[src/rtl/sine_voice_sequencer.sv]
// Time-multiplexed DDS voice mixer: one shared registered-read sine LUT serves
// NUM_VOICES phase accumulators, which are summed into one unsigned sample per tick.
module sine_voice_sequencer #(
    parameter int NUM_VOICES       = 4,
    parameter int ACCUMULATOR_BITS = 24,
    parameter int OUTPUT_BITS      = 12,
    parameter int LUT_ADDR_BITS    = 10
) (
    input  logic                                       clk,
    input  logic                                       rst_n,
    input  logic                                       sample_tick,
    input  logic                                       cfg_we,
    input  logic [$clog2(NUM_VOICES)-1:0]              cfg_voice,
    input  logic [ACCUMULATOR_BITS-1:0]                cfg_freq,
    input  logic                                       cfg_gate,
    output logic [LUT_ADDR_BITS-1:0]                   lut_addr,
    input  logic [OUTPUT_BITS-1:0]                     lut_data,
    output logic [OUTPUT_BITS+$clog2(NUM_VOICES)-1:0]  sample_out,
    output logic                                       sample_valid,
    output logic                                       busy,
    output logic                                       overrun
);
    localparam int VB   = $clog2(NUM_VOICES);
    localparam int MIXW = OUTPUT_BITS + VB;
    localparam logic [MIXW-1:0] MIDSCALE     = MIXW'(1) << (OUTPUT_BITS - 1);
    localparam logic [MIXW-1:0] RESET_SAMPLE = MIXW'(NUM_VOICES) << (OUTPUT_BITS - 1);
    localparam logic [VB-1:0]   LAST_VOICE   = VB'(NUM_VOICES - 1);

    typedef enum logic [2:0] {
        S_IDLE = 3'd0,
        S_ADDR = 3'd1,
        S_WAIT = 3'd2,
        S_ACC  = 3'd3,
        S_DONE = 3'd4
    } state_t;

    state_t                       r_state;
    state_t                       w_next;
    logic [VB-1:0]                r_voice;
    logic [MIXW-1:0]              r_mix;
    logic [MIXW-1:0]              w_addend;
    logic [LUT_ADDR_BITS-1:0]     r_lut_addr;
    logic [MIXW-1:0]              r_sample_out;
    logic                         r_sample_valid;
    logic                         r_busy;
    logic                         r_overrun;
    logic [ACCUMULATOR_BITS-1:0]  r_phase [NUM_VOICES];
    logic [ACCUMULATOR_BITS-1:0]  r_freq  [NUM_VOICES];
    logic                         r_gate  [NUM_VOICES];

    assign lut_addr     = r_lut_addr;
    assign sample_out   = r_sample_out;
    assign sample_valid = r_sample_valid;
    assign busy         = r_busy;
    assign overrun      = r_overrun;

    // Next-state decode and the per-voice addend (silent voices contribute midscale).
    always_comb begin
        w_next   = r_state;
        w_addend = MIDSCALE;
        if (r_gate[r_voice]) begin
            w_addend = {{VB{1'b0}}, lut_data};
        end else begin
            w_addend = MIDSCALE;
        end
        case (r_state)
            S_IDLE: begin
                if (sample_tick) begin
                    w_next = S_ADDR;
                end else begin
                    w_next = S_IDLE;
                end
            end
            S_ADDR: w_next = S_WAIT;
            S_WAIT: w_next = S_ACC;
            S_ACC: begin
                if (r_voice == LAST_VOICE) begin
                    w_next = S_DONE;
                end else begin
                    w_next = S_ADDR;
                end
            end
            S_DONE:  w_next = S_IDLE;
            default: w_next = S_IDLE;
        endcase
    end

    // Sequencer state, mix accumulator, LUT address and output registers.
    always_ff @(posedge clk) begin
        if (!rst_n) begin
            r_state        <= S_IDLE;
            r_voice        <= '0;
            r_mix          <= '0;
            r_lut_addr     <= '0;
            r_sample_out   <= RESET_SAMPLE;
            r_sample_valid <= 1'b0;
            r_busy         <= 1'b0;
            r_overrun      <= 1'b0;
        end else begin
            r_state        <= w_next;
            r_busy         <= (w_next != S_IDLE);
            r_sample_valid <= 1'b0;
            if (sample_tick && (r_state != S_IDLE)) begin
                r_overrun <= 1'b1;
            end
            case (r_state)
                S_IDLE: begin
                    if (sample_tick) begin
                        r_mix   <= '0;
                        r_voice <= '0;
                    end
                end
                S_ADDR: r_lut_addr <= r_phase[r_voice][ACCUMULATOR_BITS-1 -: LUT_ADDR_BITS];
                S_ACC: begin
                    r_mix <= r_mix + w_addend;
                    if (r_voice != LAST_VOICE) begin
                        r_voice <= r_voice + VB'(1);
                    end
                end
                S_DONE: begin
                    r_sample_out   <= r_mix;
                    r_sample_valid <= 1'b1;
                end
                default: ;
            endcase
        end
    end

    // Per-voice registers; a gate rising edge restarts the phase and wins over the ADDR step.
    always_ff @(posedge clk) begin
        if (!rst_n) begin
            for (int i = 0; i < NUM_VOICES; i++) begin
                r_phase[i] <= '0;
                r_freq[i]  <= '0;
                r_gate[i]  <= 1'b0;
            end
        end else begin
            for (int i = 0; i < NUM_VOICES; i++) begin
                if ((r_state == S_ADDR) && (r_voice == VB'(i))) begin
                    r_phase[i] <= r_phase[i] + r_freq[i];
                end
                if (cfg_we && (cfg_voice == VB'(i))) begin
                    r_freq[i] <= cfg_freq;
                    r_gate[i] <= cfg_gate;
                    if (cfg_gate && !r_gate[i]) begin
                        r_phase[i] <= '0;
                    end
                end
            end
        end
    end

endmodule
[config.mk]
export PLATFORM = asap7
export DESIGN_NAME = sine_voice_sequencer
export DESIGN_NICKNAME = d
export VERILOG_FILES = /design/src/rtl/sine_voice_sequencer.sv
export SDC_FILE = /design/constraint.sdc
export NUM_CORES = 1
export LEC_CHECK = 0
export BUFFER_PORTS_ARGS = -buffer_cell BUFx2_ASAP7_75t_R
export CORE_ASPECT_RATIO = 0.75
export CORE_UTILIZATION = 45
export CORNER = WC
export DETAILED_ROUTE_END_ITERATION = 8
export GPL_TIMING_DRIVEN = 0
export HOLD_SLACK_MARGIN = 12.0
export PLACE_DENSITY = 0.63
export SLEW_MARGIN = 30
export SYNTH_ARGS = -nofsm -noshare
export SYNTH_HDL_FRONTEND = slang
export SYNTH_SLANG_ARGS = --single-unit
[constraint.sdc]
# times in ps, capacitances in fF
create_clock -name clk -period 890 [get_ports clk]
set_input_delay 44.5 -clock clk [delete_from_list [all_inputs] [get_ports clk]]
set_output_delay 44.5 -clock clk [all_outputs]
set_load 0.5 [all_outputs]
# After elaboration in Yosys (flattened, before gate mapping)
# Memory sizes are Yosys's and may differ from the RTL's. A register that Yosys moved wholly into a read port is not among the register bits.
# Cells that the tools add are included.
# totals
memories,3
reg_bits,36
ram_bits,196
out_inout_bits,27
inputBits,43
# mem_list
memory,words,width,rd,rd_ports_with_merged_regs,wr,line,text
r_freq,4,24,4,0,4,48,logic [ACCUMULATOR_BITS-1:0] r_freq [NUM_VOICES];
r_phase,4,24,5,1,4,47,logic [ACCUMULATOR_BITS-1:0] r_phase [NUM_VOICES];
r_gate,4,1,5,1,4,49,logic r_gate [NUM_VOICES];
# op_classes
n_eq_ne,13
bitwise_logic,16
n_reduce_logical,26
n_addsub,6
mux,69
# ops
cell,n
$mux W24,12
$add A24 B24 Y24,4
$mux W1,47
$pmux W14 S2,1
$or A1 B1 Y1,16
$add A14 B14 Y14,1
$mux W14,1
$logic_and A1 B1 Y1,13
$mux W12,1
$pmux W3 S4,1
$eq A2 B2 Y1 const B,4
$mux W2,4
$eq A3 B2 Y1 const B,2
$ne A2 B2 Y1 const B,3
$reduce_bool A3 Y1,2
$logic_not A1 Y1,5
$eq A2 B1 Y1 const B,2
$logic_not A2 Y1,2
$pmux W2 S2,1
$eq A3 B1 Y1 const B,1
$eq A3 B3 Y1 const B,1
$logic_not A3 Y1,1
$mux W3,1
$reduce_and A3 Y1,1
other kinds (3),3

# Longest topological paths before layout
# Gate-level depths: netlist (run 1).
# An unclocked memory read counts as a cell.
# logic_depth
ltp_word,8
mapped_depth,17

# Worst setup path before layout (run 1)
# No wires, ideal clock.
# synth_path
path_type,register to register
startpoint,reg with a tool-made name
endpoint,reg r_mix[10]
n_path_buf,2
path_slack_ps,74.0
path_stages_with_launch,18
setup_time_ps,27.3
synth_period_minus_slack_ps,816.0
arrival_ps,788.7
cell_sequence,DFFHQNx1 NAND2x1 OA211x2 OR2x2 BUFx2 AND2x2 FAx1 INVx1 NAND2x1 AND3x1 OA33x2 AO21x1 AO32x1 AND4x2 OA21x2 XNOR2x1 AO32x1 BUFx3
# synth_rtl
item,line,text
to (signal assigned),115,r_mix <= r_mix + w_addend;
to (decl),40,logic [MIXW-1:0] r_mix;

==> impl_metrics.env, run 1 <==
export IMPL_cts_root_buf="BUFx8"
export IMPL_grt_busiest_layer="M2"
export IMPL_dr_pass1_iters=4
export IMPL_ir_worst_vdd_uv=1885
export IMPL_die_width_um=28.65
export IMPL_final_common_cell="DFFHQNx1"
export IMPL_switching_share_pct=25.15
export IMPL_clk_path_buf_depth=3
export IMPL_area_growth_synth_to_final_pct=9.164
export IMPL_placedCellCount=2179
export IMPL_syn_area_sq_um=239.8
export IMPL_rows=73
export IMPL_hold_path_depth=4
export IMPL_via_per_inst=7.818
export IMPL_wl_m2_mm=2.491
export IMPL_synthesis_nets=1975
export IMPL_hold_viol_final=0
export IMPL_fin_skew_ps=11.64
export IMPL_cp_arrival_ps=968
export IMPL_die_y_um=21.99
export IMPL_htreeDepth=1
export IMPL_ant_nets=0
export IMPL_grt_start_max_net_pins=23
export IMPL_powerDensity_nw_per_um2=2250
export IMPL_wl_per_cell_um=2.555
export IMPL_whs_endpoint="r_freq[3][5]"
export IMPL_fin_ws_ps=21.77
export IMPL_use_m3_pct=20.03
export IMPL_first_iter_violations=545
export IMPL_m2_usage_pct=28.62
export IMPL_status="complete, no violations"
export IMPL_track_usage_pct=10.75
export IMPL_core_area_sq_um=524.7
export IMPL_fmax_mhz=1152
export IMPL_drc_errors=0
export IMPL_clk_latency_ps=123
export IMPL_via_count=17707
export IMPL_grt_m4_usage_pct=2.245
export IMPL_slew_violations=0
export IMPL_synthDistinctLibCells=44
export IMPL_seqPwrFrac_pct=47.0
export IMPL_leakagePower_nw=3686
export IMPL_drive_gt1_share_pct=42.84
export IMPL_finalCritPeriodShare_pct=97.55
export IMPL_r2r_cells=16
export IMPL_clk_pin_slew_ps=26
export IMPL_synthCells=1927
export IMPL_stdcell_count=2265
export IMPL_min_path_type="primary input to flip-flop"
export IMPL_yosys_warnings=1
export IMPL_post_route_min_period_ps=868.2
export IMPL_dp_slack_ps=-1.270
export IMPL_async_reset_ff_share_pct=0
export IMPL_maxCapViolCount=0
export IMPL_io_pins=70
export IMPL_power_total_uw=588.8
export IMPL_gp_congestion=0.6208
export IMPL_cts_tree="done"
export IMPL_gr_total_overflow=0
export IMPL_die_area_sq_um=630.1
export IMPL_clock_sinks=244
export IMPL_antenna_cells=0
export IMPL_final_util_pct=49.88
export IMPL_comb_power_share_pct=14.3
export IMPL_routed_wl_m4_um=617
export IMPL_relSlewSlack_pct=36.68
export IMPL_reg2reg_slack_ps=22
export IMPL_r2r_end="r_mix[10]"
export IMPL_cp_required_ps=989
export IMPL_ys_seq_area_share_pct=29.67
export IMPL_power_switching_uw=148.1
export IMPL_cts_buffers=16
export IMPL_initial_core_util_pct=45.69
export IMPL_ys_ff_latch=244
export IMPL_drt_total_wl_mm=5.788
export IMPL_dr_wl_m3_mm=2.566
export IMPL_worst_pin_slew_ps=202.6
export IMPL_grt_pass1_wl_mm=8.557
export IMPL_grt_pass1_vias=15495
export IMPL_dpl_hpwl_mm=4.397
export IMPL_finalNetCount=2120
export IMPL_port_buffers=69
export IMPL_p_clk_share_pct=38.7
export IMPL_start_kind="flip-flop"
export IMPL_syn_mean_instance_area_sq_um=0.1244
export IMPL_hold_path_startpoint="cfg_freq[5]"
export IMPL_p_int_uw=437.1
export IMPL_rsz0062_at_grt="false"
export IMPL_end_kind="flip-flop"
export IMPL_final_cell_mix="244 x DFFHQNx1, 228 x BUFx2, 221 x INVx1"
export IMPL_crit_type="flip-flop to flip-flop"
export IMPL_ys_flop_type="DFFHQNx1"
export IMPL_worstPathMaxFanout=16
export IMPL_setup_viol=0
metal layers:
metal	up-vias	share of wire [%]
M1	6782	-
M2	9814	43
M3	1002	44
M4	109	11
M5	0	1.9
M6	0	0
M7	-	0
cell families (layout without fill, tap and decap cells):
| family | after synthesis | in the layout | synth area share (%) |
|---|---|---|---|
| XOR/XNOR | 194 | 194 | 12.99 |
| adder cells (fa/ha/maj) | 98 | 98 | 5.515 |
| buffers and inverters | 327 | 482 | 7.297 |
| AND/OR/NAND/NOR | 609 | 609 | 22.88 |
| AO/OA/AOI/OAI | 455 | 455 | 21.64 |
| flip-flops | 244 | 244 | 29.67 |
Yosys cell counts, drive strengths merged (75+ instances only):
| cell | instances | area (sq um) |
|---|---|---|
| MAJ | 93 | 12.20 |
| AO21 | 158 | 13.82 |
| NAND2 | 113 | 9.885 |
| DFFHQN | 244 | 71.15 |
| BUF | 106 | 7.829 |
| OR2 | 75 | 6.561 |
| INV | 221 | 9.667 |
| XNOR2 | 100 | 16.08 |
| AND2 | 94 | 8.223 |
| OA21 | 85 | 8.675 |
| XOR2 | 94 | 15.08 |
| AND3 | 173 | 15.13 |
layout make-up:
class                           count  area, sq um
Buffer                            105        7.757
Clock buffer                       26        7.100
Clock inverter                      2       0.1458
Fill cell                        2679        263.0
Inverter                          221        9.667
Multi-Input combinational cell   1356        151.2
Sequential cell                   244        71.15
Tap cell                          183        5.336
Timing Repair Buffer              128        9.433
worst max path at each step:
stage,end,cells after the start
2_1_floorplan,r_mix[10],17
3_3_place_gp,r_mix[10],17
3_5_place_dp,r_mix[10],17
4_1_cts,r_mix[10],16
5_1_grt,r_mix[10],16
6_report,r_mix[10],16
critical path, cell delays in order (launching register included):
cell and delay [ps]:
DFFHQNx1 101, BUFx6f 41, OA211x2 64, OR2x4 78, AND2x2 45, FAx1 45
INVx1 36, NAND2x1 38, AND3x1 41, OA33x2 46, AO21x1 50, AO32x1 49
AND4x2 65, OA21x2 43, XNOR2x1 31, AO32x1 40, BUFx3 26
power by group through the flow:
stage	Sequential [mW]	Combinational (mW)	Clock [mW]
global route	0.277	0.0873	0.237
global placement	0.285	0.0794	0
detailed placement	0.285	0.0798	0
floorplan	0.284	0.0601	0
CTS	0.277	0.0835	0.230
finish	0.277	0.0840	0.228
repair_timing:
item,CTS,global route
setup buffers,0,1
cloned,0,0
hold buffers,56,0
hold endpoints to repair,102,0
endpoints found under the setup margin,1,1
gates resized for setup,0,1
registers in the layout, indices dropped and copies added, names as in the netlist, named ones only:
name          count
sample_valid      1
sample_out       14
r_state           3
r_gate            4
busy              1
r_voice           2
r_mix            14
r_phase          96
lut_addr         10
r_freq           96
overrun           1
through the flow:
stage,hold slack (ps),instance area (sq um),setup TNS [ps]
CTS,21.86,261.4,0
global placement,86.20,250.1,0
floorplan,57.22,239.8,0
detailed placement,87.02,250.1,-1.270
finish,22.47,261.7,0
global route,20.50,261.7,0
No activity file was read; power rests on OpenSTA's default activity.
==> run 2: changes to the inputs <==
--- a/config.mk
+++ b/config.mk
@@ -6,13 +6,15 @@
 export NUM_CORES = 1
 export LEC_CHECK = 0
 export BUFFER_PORTS_ARGS = -buffer_cell BUFx2_ASAP7_75t_R
+export CELL_PAD_IN_SITES_DETAIL_PLACEMENT = 0
+export CELL_PAD_IN_SITES_GLOBAL_PLACEMENT = 1
 export CORE_ASPECT_RATIO = 0.75
 export CORE_UTILIZATION = 45
 export CORNER = WC
 export DETAILED_ROUTE_END_ITERATION = 8
 export GPL_TIMING_DRIVEN = 0
 export HOLD_SLACK_MARGIN = 12.0
-export PLACE_DENSITY = 0.63
+export PLACE_DENSITY = 0.76
 export SLEW_MARGIN = 30
 export SYNTH_ARGS = -nofsm -noshare
 export SYNTH_HDL_FRONTEND = slang
==> constraint.sdc (replaced) <==
# times in ps, capacitances in fF
create_clock -name clk -period 970 [get_ports clk]
set_input_delay 48.5 -clock clk [delete_from_list [all_inputs] [get_ports clk]]
set_output_delay 48.5 -clock clk [all_outputs]
set_load 0.5 [all_outputs]
==> impl_metrics.env, run 2 (same netlist as run 1, synthesis figures left out) <==
export IMPL_slowest_stage="DFFHQNx1"
export IMPL_maxCapViolCount=0
export IMPL_ant_nets=0
export IMPL_end_kind="flip-flop"
export IMPL_dr_pass1_iters=4
export IMPL_finalCritPeriodShare_pct=93.98
export IMPL_worstPathMaxFanout=10
export IMPL_hold_viol_final=0
export IMPL_cts_buffers=16
export IMPL_area_growth_synth_to_final_pct=8.921
export IMPL_clk_pin_slew_ps=25
export IMPL_via_per_inst=7.835
export IMPL_gr_total_overflow=0
export IMPL_hold_slack_ps=11.02
export IMPL_final_common_cell="DFFHQNx1"
export IMPL_rows=73
export IMPL_grt_start_max_net_pins=23
export IMPL_track_usage_pct=10.97
export IMPL_multiInputGateArea_sq_um=151.1
export IMPL_fmax_mhz=1097
export IMPL_io_pins=70
export IMPL_leakagePower_nw=3668
export IMPL_stdcell_area_sq_um=261.2
export IMPL_path_cells="NAND2x1, OA211x2, OR2x2, BUFx2, AND2x2, FAx1, INVx1, NAND2x1, AND3x1, OA33x2, AO21x1, AO32x1, AND4x2, OA21x2, XNOR2x1, AO32x1, BUFx3"
export IMPL_clk_path_buf_depth=3
export IMPL_grt_pass1_vias=15393
export IMPL_top_regs="r_freq x96, r_phase x96"
export IMPL_dp_slack_ps=77.51
export IMPL_rsz0062_at_grt="false"
export IMPL_fill_cells=2704
export IMPL_cp_top_family="compound AO/OA/AOI/OAI gates"
export IMPL_post_route_min_period_ps=911.6
export IMPL_wl_per_cell_um=2.606
export IMPL_ir_worst_vdd_uv=1442
export IMPL_fin_skew_ps=13.00
export IMPL_relSlewSlack_pct=33.14
export IMPL_port_buffers=69
export IMPL_cp_required_ps=1068
export IMPL_clock_sinks=244
export IMPL_via_count=17746
export IMPL_worst_pin_slew_ps=214.0
export IMPL_placed_area_sq_um=250.1
export IMPL_first_iter_violations=372
export IMPL_crit_type="flip-flop to flip-flop"
export IMPL_die_y_um=21.99
export IMPL_initial_core_util_pct=45.69
export IMPL_core_area_sq_um=524.7
export IMPL_powerDensity_nw_per_um2=2032
export IMPL_drive_gt1_share_pct=42.84
export IMPL_ff_latch_area_sq_um=71.15
export IMPL_slew_violations=0
export IMPL_antenna_cells=0
export IMPL_clk_latency_ps=123
export IMPL_path_buf_inv=3
export IMPL_cts_tree="done"
export IMPL_final_cell_mix="244 x DFFHQNx1, 232 x BUFx2, 221 x INVx1"
export IMPL_die_width_um=28.65
export IMPL_gp_congestion=0.5832
export IMPL_post_cts_setup_buffers=0
export IMPL_dpl_hpwl_mm=4.414
export IMPL_cts_resized=0
export IMPL_htreeDepth=1
export IMPL_cts_root_buf="BUFx8"
export IMPL_drc_errors=0
export IMPL_finalNetCount=2120
export IMPL_die_area_sq_um=630.1
export IMPL_cp_arrival_ps=1009
export IMPL_fin_ws_ps=58.36
export IMPL_drt_total_wl_mm=5.903
export IMPL_status="complete, no violations"
export IMPL_min_path_type="primary input to flip-flop"
export IMPL_start_kind="flip-flop"
export IMPL_setup_viol=0
export IMPL_grt_pass1_wl_mm=8.726
export IMPL_cp_slowest_stage_delay_ps=107
export IMPL_fin_setup_tns_ps=0
export IMPL_ctsHoldBuffers=58
==> run 2: cell types whose count changed in the layout (fill, tap and decap cells not counted), sizes merged <==
cell	delta
BUF	-1
INV	+1
==> run 2: final cells by class <==
type / count / share of cell area [%]
Buffer: 106 / 2.998
Clock buffer: 25 / 2.501
Clock inverter: 3 / 0.1005
Inverter: 221 / 3.701
Multi-Input combinational cell: 1356 / 57.87
Sequential cell: 244 / 27.24
Tap cell: 183 / 2.043
Timing Repair Buffer: 127 / 3.545
==> run 2: routing by layer <==
metal,part of all wire (%),wire (um),track usage (%)
M4,11,641,3.404
M3,45,2636,20.52
M5,1.8,107,1.341
M2,43,2516,28.19
M6,0.017,1,0
M7,0,0,0
==> run 2: stage by stage <==
| step | cells | power [mW] | utilization (%) |
|---|---|---|---|
| 2_1_floorplan | 1927 | 0.3163 | - |
| 3_3_place_gp | 2179 | 0.3351 | 47.67 |
| 3_5_place_dp | 2179 | 0.3355 | 47.67 |
| 4_1_cts | 2265 | 0.5317 | 49.77 |
| 5_1_grt | 2265 | 0.5430 | 49.77 |
| 6_report | 2265 | 0.5305 | 49.77 |
==> run 2: path summary, 6_finish.rpt <==
check / slack, ps / start / cells past startpoint / to
worst max-delay path: 58 / flip-flop / 17 / r_mix[10]
worst min-delay path: 11 / cfg_freq[13] / 3 / r_freq[1][13]
worst max register to register: 58 / flip-flop / 17 / r_mix[10]
worst min register to register: 88 / r_phase[2][1] / 1 / r_phase[2][1]
==> run 2: report_power, final <==
part           total, mW  switching [mW]  internal, mW  leakage [nW]
registers          0.254         0.00736         0.246           624
logic             0.0770          0.0406        0.0335          2900
clock network      0.199          0.0880         0.111           144
total              0.531           0.136         0.391          3670
==> run 2: worst register-to-register path, delay by kind of cell, from the launching register on <==
kind                       cells  stage delay [ps]
and+or+nand+nor                6              277
AOI/OAI and AO/OA              6              303
DFF                            1              107
xor gates and xnor gates       1               31
adders and majority gates      1               46
buffers and inverters          3              122
==> run 3: changes to the inputs <==
==> constraint.sdc (replaced) <==
# times in ps, capacitances in fF
create_clock -name clk -period 1040 [get_ports clk]
set_input_delay 52 -clock clk [delete_from_list [all_inputs] [get_ports clk]]
set_output_delay 52 -clock clk [all_outputs]
set_load 0.5 [all_outputs]
==> impl_metrics.env, run 3 (same netlist as run 1, synthesis figures left out) <==
export IMPL_crit_type="flip-flop to flip-flop"
export IMPL_wl_per_cell_um=2.606
export IMPL_final_cell_mix="244 x DFFHQNx1, 226 x BUFx2, 221 x INVx1"
export IMPL_r2r_end="r_mix[10]"
export IMPL_relSlewSlack_pct=30.85
export IMPL_cts_buffers=16
export IMPL_cts_tree="done"
export IMPL_placed_area_sq_um=250.1
export IMPL_post_cts_setup_buffers=0
export IMPL_worst_pin_slew_ps=221.3
export IMPL_grt_pass1_wl_mm=8.694
export IMPL_rsz0062_at_grt="false"
export IMPL_path_cells="NAND2x1, OA211x2, OR2x2, BUFx2, AND2x2, FAx1, INVx1, NAND2x1, AND3x1, OA33x2, AO21x1, AO32x1, AND4x2, OA21x2, XNOR2x1, AO32x1, BUFx3"
export IMPL_leakagePower_nw=3661
export IMPL_whs_endpoint="r_freq[1][10]"
export IMPL_drt_total_wl_mm=5.888
export IMPL_slew_violations=0
export IMPL_min_path_type="primary input to flip-flop"
export IMPL_gr_total_overflow=0
export IMPL_comb_power_share_pct=14.5
export IMPL_hold_path_depth=3
export IMPL_rows=73
export IMPL_port_buffers=69
export IMPL_die_width_um=28.65
export IMPL_fin_skew_ps=13.29
export IMPL_via_per_inst=7.841
export IMPL_hold_viol_final=0
export IMPL_switching_share_pct=25.61
export IMPL_r2r_cells=17
export IMPL_stdcell_area_sq_um=260.7
export IMPL_drc_errors=0
export IMPL_clk_pin_slew_ps=26
export IMPL_dpl_hpwl_mm=4.414
export IMPL_end_kind="flip-flop"
export IMPL_die_area_sq_um=630.1
export IMPL_fmax_mhz=1097
export IMPL_final_common_cell="DFFHQNx1"
export IMPL_top_regs="r_freq x96, r_phase x96"
export IMPL_core_area_sq_um=524.7
export IMPL_first_iter_violations=360
export IMPL_status="complete, no violations"
export IMPL_maxCapViolCount=0
export IMPL_drive_gt1_share_pct=42.68
export IMPL_ant_nets=0
export IMPL_placedCellCount=2179
export IMPL_reg2reg_slack_ps=128
export IMPL_post_route_min_period_ps=911.9
export IMPL_fin_setup_tns_ps=0
export IMPL_power_total_uw=494.8
export IMPL_powerDensity_nw_per_um2=1898
export IMPL_cp_required_ps=1137
export IMPL_seqPwrFrac_pct=47.9
export IMPL_cp_slowest_stage_delay_ps=107
export IMPL_setup_viol=0
export IMPL_track_usage_pct=10.92
export IMPL_gp_congestion=0.5832
export IMPL_finalCritPeriodShare_pct=87.68
export IMPL_hold_path_startpoint="cfg_freq[10]"
export IMPL_dr_pass1_iters=4
export IMPL_io_pins=70
export IMPL_cts_root_buf="BUFx8"
export IMPL_finalNetCount=2114
export IMPL_worstPathMaxFanout=10
export IMPL_initial_core_util_pct=45.69
export IMPL_ir_worst_vdd_uv=1345
export IMPL_p_int_uw=364.4
export IMPL_via_count=17712
export IMPL_grt_start_max_net_pins=23
export IMPL_clk_path_buf_depth=3
export IMPL_power_switching_uw=126.7
export IMPL_antenna_cells=0
export IMPL_area_growth_synth_to_final_pct=8.738
export IMPL_cp_arrival_ps=1009
export IMPL_htreeDepth=1
export IMPL_grt_pass1_vias=15361
export IMPL_stdcell_count=2259
export IMPL_clock_sinks=244
export IMPL_start_kind="flip-flop"
export IMPL_die_y_um=21.99
export IMPL_p_clk_share_pct=37.6
export IMPL_slowest_stage="DFFHQNx1"
export IMPL_clk_latency_ps=123
-- run 3: repair_timing --
action | 4_1_cts | 5_1_grt
endpoints found under the hold margin | 101 | 0
resized for setup | 0 | 0
hold buffers | 52 | 0
-- run 3: layout make-up --
cell class | count | area [sq um]
fill | 2703 | 264.0
multi-input combinational | 1356 | 151.1
sequential | 244 | 71.15
inverter | 221 | 9.667
timing repair buffer | 121 | 8.821
buffer | 106 | 7.829
clock buffer | 25 | 6.532
tap | 183 | 5.336
clock inverter | 3 | 0.2624
-- run 3: critical path: cells and delay by family (launching register included) --
family	cells	cell delay (ps)
adders and majority gates	1	46
DFF	1	107
buffers and inverters	3	122
xor gates and xnor gates	1	31
and+or+nand+nor	6	273
AOI/OAI and AO/OA	6	300
-- run 3: worst max-delay path by stage --
| stage | from | to | slack (ps) | cells past startpoint |
|---|---|---|---|---|
| floorplan | flip-flop | r_mix[10] | 224 | 17 |
| global placement | flip-flop | r_mix[10] | 148 | 17 |
| detailed placement | flip-flop | r_mix[10] | 148 | 17 |
| CTS | flip-flop | r_mix[10] | 138 | 17 |
| global route | flip-flop | r_mix[10] | 104 | 17 |
| finish | flip-flop | r_mix[10] | 128 | 17 |
-- run 3: power by group through the flow --
stage          combinational (mW)  sequential [mW]  clock [mW]
2_1_floorplan              0.0518            0.243           0
3_3_place_gp               0.0683            0.244           0
3_5_place_dp               0.0686            0.245           0
4_1_cts                    0.0716            0.237       0.187
5_1_grt                    0.0747            0.237       0.194
6_report                   0.0716            0.237       0.186
-- run 3: routing by layer --
metal  wire (um)  vias up  GRT usage [%]
M7             0        -              0
M6             0        0              0
M5           119        2          1.450
M4           644       98          3.192
M3          2632      977          20.47
M2          2491     9863          28.10
M1             -     6772              -
-- run 3: metrics by stage --
stage	utilization, %	setup slack [ps]	hold slack [ps]
floorplan	-	224.0	64.72
global placement	47.67	147.9	86.28
detailed placement	47.67	147.5	88.39
CTS	49.69	137.7	12.23
global route	49.69	104.4	12.84
finish	49.69	128.1	13.25
